===== config.mk =====
export PLATFORM = asap7
export DESIGN_NAME = fpu_divide_iterate
export DESIGN_NICKNAME = d
export VERILOG_FILES = /design/src/rtl/fpu_divide_iterate.sv
export SDC_FILE = /design/constraint.sdc
export NUM_CORES = 1
export LEC_CHECK = 0
export ABC_AREA = 1
export ABC_CLOCK_PERIOD_IN_PS = 310
export BUFFER_PORTS_ARGS = -buffer_cell BUFx2_ASAP7_75t_R
export CAP_MARGIN = 10
export CORE_MARGIN = 1.5
export CORE_UTILIZATION = 35
export CORNER = BC
export CTS_BUF_LIST = BUFx4_ASAP7_75t_R
export CTS_CLUSTER_DIAMETER = 30
export DETAILED_ROUTE_END_ITERATION = 8
export GPL_TIMING_DRIVEN = 0
export SLEW_MARGIN = 5
export SYNTH_ARGS = -nofsm -noshare
export SYNTH_HDL_FRONTEND = slang
export SYNTH_SLANG_ARGS = --single-unit

===== constraint.sdc =====
# times in ps, capacitances in fF
create_clock -name clk -period 310 [get_ports clk]
set_input_delay 31 -clock clk [delete_from_list [all_inputs] [get_ports clk]]
set_output_delay 31 -clock clk [all_outputs]
set_load 10 [all_outputs]

===== src/rtl/fpu_divide_iterate.sv =====
// ============================================================================
//  Module   : fpu_divide_iterate
//  Purpose  : Mantissa iteration stage of the floating-point divider. Takes
//             the dividend (a) and divisor (b) from the exponent stage and
//             runs ITERATIONS restoring-division steps, building the
//             quotient in y. Sign, special-case flags, exponent and mode
//             pass through unchanged to the normalize stage.
//  Ports    : clk, rst        - clock, synchronous active-high reset
//             in_valid/ready  - upstream handshake, in_data operands
//             out_valid/ready - downstream handshake, out_data result
//             busy            - high whenever an operation is held
//  Options  : FPU_DIVIDE_SPECIAL_BYPASS_EN - when defined, operands flagged
//             nan/inf/zero skip iteration and finish straight away with y=0.
//  Revision : 1.0 - initial release
// ============================================================================
`default_nettype none

package fpu_div_pkg;
    localparam int EXP_W  = 12;
    localparam int Y_W    = 27;
    localparam int AB_W   = 51;

    typedef struct packed {
        logic              sign;
        logic              nan;
        logic              inf;
        logic              zero;
        logic [EXP_W-1:0]  exponent;
        logic              exp_neg;
        logic              valid;
        logic [1:0]        mode;
        logic [Y_W-1:0]    y;       // quotient bits, MSB first
        logic [AB_W-1:0]   a;       // partial remainder
        logic [AB_W-1:0]   b;       // divisor, shifted right each step
    } fpu_div_result_t;
endpackage

module fpu_divide_iterate
    import fpu_div_pkg::*;
#(
    parameter int ITERATIONS = 27
) (
    input  logic                                clk,
    input  logic                                rst,
    input  logic                                in_valid,
    output logic                                in_ready,
    input  logic [$bits(fpu_div_result_t)-1:0]  in_data,
    output logic                                out_valid,
    input  logic                                out_ready,
    output logic [$bits(fpu_div_result_t)-1:0]  out_data,
    output logic                                busy
);

    localparam int CNT_W = $clog2(ITERATIONS + 1);
    localparam logic [CNT_W-1:0] LAST_STEP = CNT_W'(ITERATIONS - 1);

    typedef enum logic [1:0] {
        IDLE = 2'd0,
        ITER = 2'd1,
        DONE = 2'd2
    } state_t;

    state_t          state;
    logic [CNT_W-1:0] count;
    fpu_div_result_t data;

    fpu_div_result_t in_op;
    fpu_div_result_t captured;
    fpu_div_result_t stepped;
    logic            b_fits;
    logic            special;

    assign in_op = fpu_div_result_t'(in_data);

`ifdef FPU_DIVIDE_SPECIAL_BYPASS_EN
    // Special operands have a quotient decided elsewhere; no point iterating.
    assign special = in_op.nan | in_op.inf | in_op.zero;
`else
    assign special = 1'b0;
`endif

    // Quotient accumulator always starts clean regardless of upstream contents.
    always_comb begin
        captured   = in_op;
        captured.y = '0;
    end

    // One restoring step: unsigned compare, subtract only when b fits, so the
    // remainder can never go negative and no restore cycle is needed.
    always_comb begin
        stepped   = data;
        b_fits    = (data.b <= data.a);
        stepped.y = {data.y[Y_W-2:0], b_fits};
        if (b_fits) begin
            stepped.a = data.a - data.b;
        end
        stepped.b = data.b >> 1;
    end

    always_ff @(posedge clk) begin
        if (rst) begin
            state <= IDLE;
            count <= '0;
            data  <= '0;
        end else begin
            case (state)
                IDLE: begin
                    if (in_valid) begin
                        data  <= captured;
                        count <= '0;
                        state <= special ? DONE : ITER;
                    end
                end
                ITER: begin
                    data  <= stepped;
                    count <= count + 1'b1;
                    if (count == LAST_STEP) begin
                        state <= DONE;
                    end
                end
                DONE: begin
                    // data is untouched here, so it holds under backpressure
                    if (out_ready) begin
                        state <= IDLE;
                    end
                end
                default: begin
                    state <= IDLE;
                end
            endcase
        end
    end

    assign in_ready  = (state == IDLE);
    assign out_valid = (state == DONE);
    assign busy      = (state != IDLE);
    assign out_data  = data;

endmodule

`default_nettype wire


==> summary.md, run 1 <==
| Metric | Value |
|---|---|
| Power Total | `4.51 mW` |
| Antenna diode instance count | `0` |
| Post-synthesis register bit count | `156` |
| Number of buffers created by CTS | `17` |
| Worst hold path stage count | `4` |
| Die ar. | `718 um^2` |
| Cell variety after synth | `31` |
| Mean instance size in the synthesized netlist | `0.109 um^2` |
| Cells taking the most area after synthesis | `DFFHQNx1_ASAP7_75t_R 23%, AOI21x1_ASAP7_75t_R 11%, NAND2x1_ASAP7_75t_R 10%` |
| Fraction of the yosys area taken by sequential cells | `23.0%` |
| Kind of critical path | `flip-flop to flip-flop` |
| Clock tree from TritonCTS | `done` |
| Fraction of layout cells with a size suffix above 1 | `41.4%` |
| Vias in the first global route | `16600` |
| Rel. slew slack | `73.1%` |
| Antenna violation net count after detailed routing | `0` |
| Total number of yosys warnings | `1` |
| Total leakage power | `151 nW` |
| Nature of the critical path startpoint | `flip-flop` |
| Worst ir drop on vdd | `4620 uV` |
| Final clock skew | `7.90 ps` |
| Max Root-Sink Buffers | `2` |
| Top flip-flop cell by instance count after synthesis | `DFFHQNx1_ASAP7_75t_R` |
| Post-Synthesis Cells | `1823` |
| Hold Violations, Final | `0` |
| Cell type with the highest aggregate area in the netlist | `DFFHQNx1_ASAP7_75t_R` |
| Crit-path max FO | `10` |
| Data required, critical path | `361 ps` |
| Number of setup violations in the final report | `0` |
| Post-layout min period | `302 ps` |
| Maximum number of pins on one net before global-route repair | `18` |
| Pin slew with the least headroom to its limit | `85.9 ps` |
| Number of port buffers | `276` |
| Count of placed standard cells in the final layout, fillers left out | `2525` |
| Starting utilization of the core area | `35.5%` |
| Synth async-reset ratio | `0%` |
| Classification of the worst-slack hold path | `primary input to flip-flop` |
| Sinks on Clock Net | `156` |
| Total Routing Usage GR | `10.8%` |
| HPWL Detailed | `5.41 mm` |
| Run status | `finished clean` |
| Wire length after detailed routing | `6.57 mm` |
| I/O pin cnt | `305` |
| DRC violations left | `0` |
| First-pass GRT wire length | `9.54 mm` |
| Iteration count of the initial detailed-routing pass | `4` |
| Max-cap violations | `0` |
| Setup repair after global routing missed its margin | `no` |
| Post-Synthesis Cell Area | `198 um^2` |
| Number of placed instances with taps included | `2273` |
| Hold_ws | `5.25 ps` |
| Portion of synthesized cell area occupied by the leading cell type | `23.0%` |
| Initial DRC count | `199` |
| Maximum operating frequency | `3.32 GHz` |
| Number of nets in the synthesized netlist | `1977` |
| Area of the placeable core | `558 um^2` |
| Share of the clock period used by the worst path after layout | `97.3%` |
| Height of the die | `26.8 um` |
| Synth-to-Final Area Change | `23.5%` |
| Average wire per standard cell | `2.60 um` |
| Post-layout net count | `2492` |
| Via total after detailed routing | `18000` |
| Type of destination of the critical path | `flip-flop` |
| Global-route congestion overflow total | `0` |
| Max-slew violation total from the final report | `0` |
| Clock slew seen by the registers of the worst setup and hold paths | `24 ps` |
| Number of inserted filler cells in the final layout | `2953` |
| Final TNS setup | `0 ps` |
| Clock latency on the worst-skew pair | `67 ps` |
| Arrival time of the worst setup path | `352 ps` |
| Pwr dens | `18400 nW/um^2` |
| CTS H-tree lvls | `4` |
| Last weighted congestion value of the routability-driven placer | `0.635` |
| Die extent in x | `26.8 um` |
| Reg2Reg Depth | `13` |
| Number of core rows | `87` |
| Via density per instance | `7.13` |
| Root Driver | `BUFx4_ASAP7_75t_R` |
-- cells in the mapped netlist, types with 2 or more instances --
| cell | count |
|---|---|
| OA211x2_ASAP7_75t_R | 4 |
| BUFx2_ASAP7_75t_R | 67 |
| XNOR2x2_ASAP7_75t_R | 19 |
| NAND2x1_ASAP7_75t_R | 233 |
| BUFx6f_ASAP7_75t_R | 2 |
| NAND3x1_ASAP7_75t_R | 12 |
| NOR2x1_ASAP7_75t_R | 170 |
| INVx1_ASAP7_75t_R | 312 |
| OA21x2_ASAP7_75t_R | 163 |
| AO32x1_ASAP7_75t_R | 28 |
| OAI21x1_ASAP7_75t_R | 131 |
| AO22x1_ASAP7_75t_R | 5 |
| XOR2x2_ASAP7_75t_R | 63 |
| AO21x1_ASAP7_75t_R | 82 |
| AOI22x1_ASAP7_75t_R | 16 |
| BUFx3_ASAP7_75t_R | 7 |
| AOI21x1_ASAP7_75t_R | 188 |
| AND2x2_ASAP7_75t_R | 83 |
| AND3x1_ASAP7_75t_R | 59 |
| DFFHQNx1_ASAP7_75t_R | 156 |
| INVx2_ASAP7_75t_R | 6 |
| NAND2x2_ASAP7_75t_R | 5 |
| NOR2x2_ASAP7_75t_R | 4 |
-- state kept, by name, summed over array words and instances, names as in the netlist --
name / count
state: 2
count: 5
out_data: 149
-- cell type report --
cell class	count	area [um^2]	share of cell area [%]
Clock buffer	17	1.74	0.709
Multi-Input combinational cell	1271	133	54.2
Tap cell	174	5.07	2.07
Sequential cell	156	45.7	18.7
Buffer	77	5.92	2.42
Timing Repair Buffer	496	36.3	14.8
Clock inverter	15	3.19	1.30
Inverter	319	14.1	5.75
-- metal layers --
layer	track usage [%]	share of wire (%)	wire length, um
M2	23.0	37	2410
M3	22.1	48	3180
M4	4.21	11	704
M5	3.16	4.1	271
M6	0	0	0
M7	0	0	0
-- repair_timing --
action                                 CTS  global route
endpoints found under the hold margin  115             9
hold buffers                           199             9
pin swaps                                1             3
setup endpoints to repair               51            24
resized for setup                       14             5
setup buffers                           11             1
-- cells by family (layout without fill, tap and decap cells) --
logic type	Yosys count	in the layout	synth area share (%)
fa+ha+maj	2	2	0.169
buf+inv	396	924	10.1
xor+xnor	83	83	6.73
compound gates	618	618	34.3
flops	156	156	23.0
simple gates	568	568	25.8
-- report_power, final --
group	leakage [nW]	total [mW]	internal (mW)	switching (mW)
sequential	25.9	0.989	0.892	0.0975
combinational	122	2.97	1.06	1.92
clock	2.79	0.552	0.181	0.371
total	151	4.51	2.13	2.38
-- metrics by stage --
step / setup slack (ps) / utilization [%] / instance area, um^2
3_3_place_gp: -29.8 / 40.0 / 223
5_1_grt: 0.526 / 43.9 / 245
3_5_place_dp: -30.9 / 40.0 / 223
4_1_cts: 2.45 / 43.7 / 244
6_report: 8.47 / 43.9 / 245
2_1_floorplan: 11.0 / - / 198
-- worst max-delay path, stage by stage, from the launching register on --
cell and delay [ps]:
DFFHQNx2_ASAP7_75t_R 56, XOR2x2_ASAP7_75t_R 37, NOR2x1_ASAP7_75t_R 18, AND2x2_ASAP7_75t_R 21, NAND2x1_ASAP7_75t_R 16, NOR2x1_ASAP7_75t_R 14
NAND2x1_ASAP7_75t_R 12, AOI21x1_ASAP7_75t_R 9, OAI21x1_ASAP7_75t_R 20, NAND2x2_ASAP7_75t_R 18, INVx4_ASAP7_75t_R 16, BUFx6f_ASAP7_75t_R 20
NAND2x1_ASAP7_75t_R 9, AOI21x1_ASAP7_75t_R 9
-- placed cells by master (no fill, tap or decap), types with 63 or more instances in the layout --
master                instances
DFFHQNx1_ASAP7_75t_R        139
NOR2x1_ASAP7_75t_R          170
BUFx2_ASAP7_75t_R           550
AND2x2_ASAP7_75t_R           83
NAND2x1_ASAP7_75t_R         232
INVx1_ASAP7_75t_R           312
XOR2x2_ASAP7_75t_R           63
AO21x1_ASAP7_75t_R           82
OA21x2_ASAP7_75t_R          163
OAI21x1_ASAP7_75t_R         131
AOI21x1_ASAP7_75t_R         188
-- worst paths after layout --
| check | from | to | slack (ps) |
|---|---|---|---|
| setup reg to reg | out_data[38] | out_data[80] | 8 |
| hold / removal | in_data[22] | out_data[22] | 5 |
| hold reg to reg | count[4] | count[4] | 48 |
| setup / recovery | out_data[38] | out_data[80] | 8 |
Note: power is estimated with default switching activity, not from simulation.
==> run 2, diff against run 1 <==
Settings changed: ABC_CLOCK_PERIOD_IN_PS 310 to 302.
Clock period 310 ps to 302 ps, I/O delays scaled along.
==> run 2 against run 1 <==
  * Total power rose by 4.4%
  * Register-to-register slack worse by 5 ps
  * Design area up 2.1%
  * Critical path depth grew 2
  * Die area did not move
  * Sequential cell count is the same
  * First-iteration DRC count increased by 11%
  * Clock-buffer cell count stayed put
  * Utilization rose by 0.90 points
  * Largest cell class unchanged
  * Largest power group unchanged
==> summary.md, run 2 (same netlist as run 1, synthesis figures left out) <==
| Metric | Value |
|---|---|
| Via density per instance | `7.06` |
| Global-route congestion overflow total | `0` |
| Multi-input logic area | `133 um^2` |
| Count of placed standard cells in the final layout, fillers left out | `2578` |
| Post-layout min period | `299 ps` |
| Arrival time of the worst setup path | `350 ps` |
| Kind of critical path | `flip-flop to flip-flop` |
| Commonest non-fill, non-tap cell in the layout | `BUFx2_ASAP7_75t_R` |
| Final clock skew | `7.95 ps` |
| Root Driver | `BUFx4_ASAP7_75t_R` |
| Hold_sp | `in_data[63]` |
| Number of core rows | `87` |
| Clock tree from TritonCTS | `done` |
| Post-layout net count | `2545` |
| CTS H-tree lvls | `4` |
| Pwr dens | `18900 nW/um^2` |
| Nature of the critical path startpoint | `flip-flop` |
| Most frequent cells in the layout | `570 x BUFx2_ASAP7_75t_R, 311 x INVx1_ASAP7_75t_R, 231 x NAND2x1_ASAP7_75t_R, 188 x AOI21x1_ASAP7_75t_R, 168 x NOR2x1_ASAP7_75t_R` |
| Last weighted congestion value of the routability-driven placer | `0.635` |
| Wire length after detailed routing | `6.63 mm` |
| Number of placed instances with taps included | `2273` |
| Slack of the critical path | `3.38 ps` |
| Minimum setup slack after placement | `-38.9 ps` |
| Max Root-Sink Buffers | `2` |
| Crit-path slowest cell | `DFFHQNx2_ASAP7_75t_R` |
| Share of the clock period used by the worst path after layout | `98.9%` |
| DRC violations left | `0` |
| Type of destination of the critical path | `flip-flop` |
| Clock slew seen by the registers of the worst setup and hold paths | `25 ps` |
| Rel. slew slack | `73.0%` |
| Run status | `finished clean` |
| Pin slew with the least headroom to its limit | `86.5 ps` |
| Antenna violation net count after detailed routing | `0` |
| HPWL Detailed | `5.41 mm` |
| CP bufs+invs | `4` |
| Max-slew violation total from the final report | `0` |
| Via total after detailed routing | `18200` |
| Iteration count of the initial detailed-routing pass | `4` |
| Clock latency on the worst-skew pair | `66 ps` |
| Switching pwr | `2.47 mW` |
| Maximum number of pins on one net before global-route repair | `18` |
| Starting utilization of the core area | `35.5%` |
| Max reg flops | `149` |
| Antenna diode instance count | `0` |
| Area of the placeable core | `558 um^2` |
| Total leakage power | `156 nW` |
| Worst ir drop on vdd | `4730 uV` |
| Clock network power share | `12.0%` |
| Sequential cell area | `46.0 um^2` |
| Number of buffers created by CTS | `17` |
| Number of setup violations in the final report | `0` |
| Register share of total power | `21.6%` |
| Sinks on Clock Net | `156` |
| Worst hold path stage count | `5` |
| Switching part of the total power | `52.4%` |
| FF-to-FF Start | `out_data[40]` |
| Reg2Reg Depth | `15` |
| Ordered cell list for the critical path | `XNOR2x1 -> INVx1 -> NOR2x1 -> NAND2x2 -> INVx1 -> NAND2x1 -> NOR2x1 -> NAND2x1 -> AOI21x1 -> OAI21x1 -> NAND2x2 -> INVx4 -> BUFx12f -> NAND2x1 -> AOI21x1` |
| Setup repair after global routing missed its margin | `yes` |
| Number of inserted filler cells in the final layout | `2943` |
| I/O pin cnt | `305` |
| Crit-path max FO | `10` |
| Hold Violations, Final | `0` |
| Cell repeated most along the worst path | `NAND2x1_ASAP7_75t_R` |
| Top Family by Delay on Critical Path | `simple AND/OR/NAND/NOR gates` |
| Power Internal | `2.24 mW` |
| Classification of the worst-slack hold path | `primary input to flip-flop` |
| Maximum operating frequency | `3.35 GHz` |
| Total number of cells along the worst setup path | `15` |
| Fraction of layout cells with a size suffix above 1 | `43.5%` |
| Average wire per standard cell | `2.57 um` |
| Height of the die | `26.8 um` |
| Number of port buffers | `276` |
| Combinational cell fraction of total power | `66.4%` |
| Delay of the slowest cell on the worst path | `51 ps` |
| Die extent in x | `26.8 um` |
| Max-cap violations | `0` |
| Initial DRC count | `221` |
| Data required, critical path | `353 ps` |
| Vias in the first global route | `16600` |
| Start point of the critical path | `out_data[40]` |
| First-pass GRT wire length | `9.55 mm` |
| Total Routing Usage GR | `10.8%` |
| Die ar. | `718 um^2` |
| Synth-to-Final Area Change | `26.1%` |
-- run 2: cell types whose count changed in the layout (fill, tap and decap cells not counted), moves of 2 or more --
cell and delta:
DFFHQNx2_ASAP7_75t_R +16, DFFHQNx1_ASAP7_75t_R -16, NOR2x2_ASAP7_75t_R +2, BUFx12f_ASAP7_75t_R +2, BUFx2_ASAP7_75t_R +20, BUFx3_ASAP7_75t_R +32
NOR2x1_ASAP7_75t_R -2, BUFx6f_ASAP7_75t_R -2
-- run 2: what timing repair did --
item	in CTS	in global routing
setup buffers	11	34
hold endpoints to repair	116	16
hold buffers	212	16
resized for setup	15	28
endpoints found under the setup margin	51	46
pin swaps	2	14
-- run 2: layout make-up --
| type | count | area share, % |
|---|---|---|
| Buffer | 77 | 2.46 |
| Clock buffer | 17 | 0.694 |
| Clock inverter | 15 | 1.28 |
| Inverter | 319 | 5.65 |
| Multi-Input combinational cell | 1271 | 53.2 |
| Sequential cell | 156 | 18.4 |
| Tap cell | 174 | 2.03 |
| Timing Repair Buffer | 549 | 16.3 |
-- run 2: worst paths after layout --
path	slack (ps)	to
worst min-delay path	5	out_data[63]
worst max-delay path	3	out_data[52]
worst min register to register	48	count[4]
worst max register to register	3	out_data[52]
-- run 2: routing by layer --
metal	vias up	GRT usage [%]	routed length [um]
M7	-	0	0
M6	0	0	0
M5	0	2.93	243
M4	216	4.16	691
M3	1157	22.3	3250
M2	9827	23.0	2440
M1	6992	-	-
-- run 2: tightest hold or removal path, delay by kind of cell --
family          cells  cell delay, ps
compound gates      2              20
simple gates        2              22
buf+inv             1              11
-- run 2: per-stage QoR --
stage	TNS, ps	hold slack, ps	total power, mW	cell area (um^2)	utilization, %
after floorplan	0	34.0	3.54	198	-
after global placement	-1441	47.0	3.98	223	40.0
after detailed placement	-1509	46.7	3.99	223	40.0
after CTS	0	0.00620	4.63	245	43.9
after global routing	-8.01	0.216	4.86	250	44.8
final	0	4.93	4.71	250	44.8
-- run 2: power by group through the flow --
stage               logic (mW)  clock network (mW)  registers (mW)
floorplan                 2.51                   0            1.03
global placement          2.94                   0            1.04
detailed placement        2.95                   0            1.05
CTS                       3.04               0.573            1.01
global route              3.24               0.599            1.02
finish                    3.13               0.567            1.02
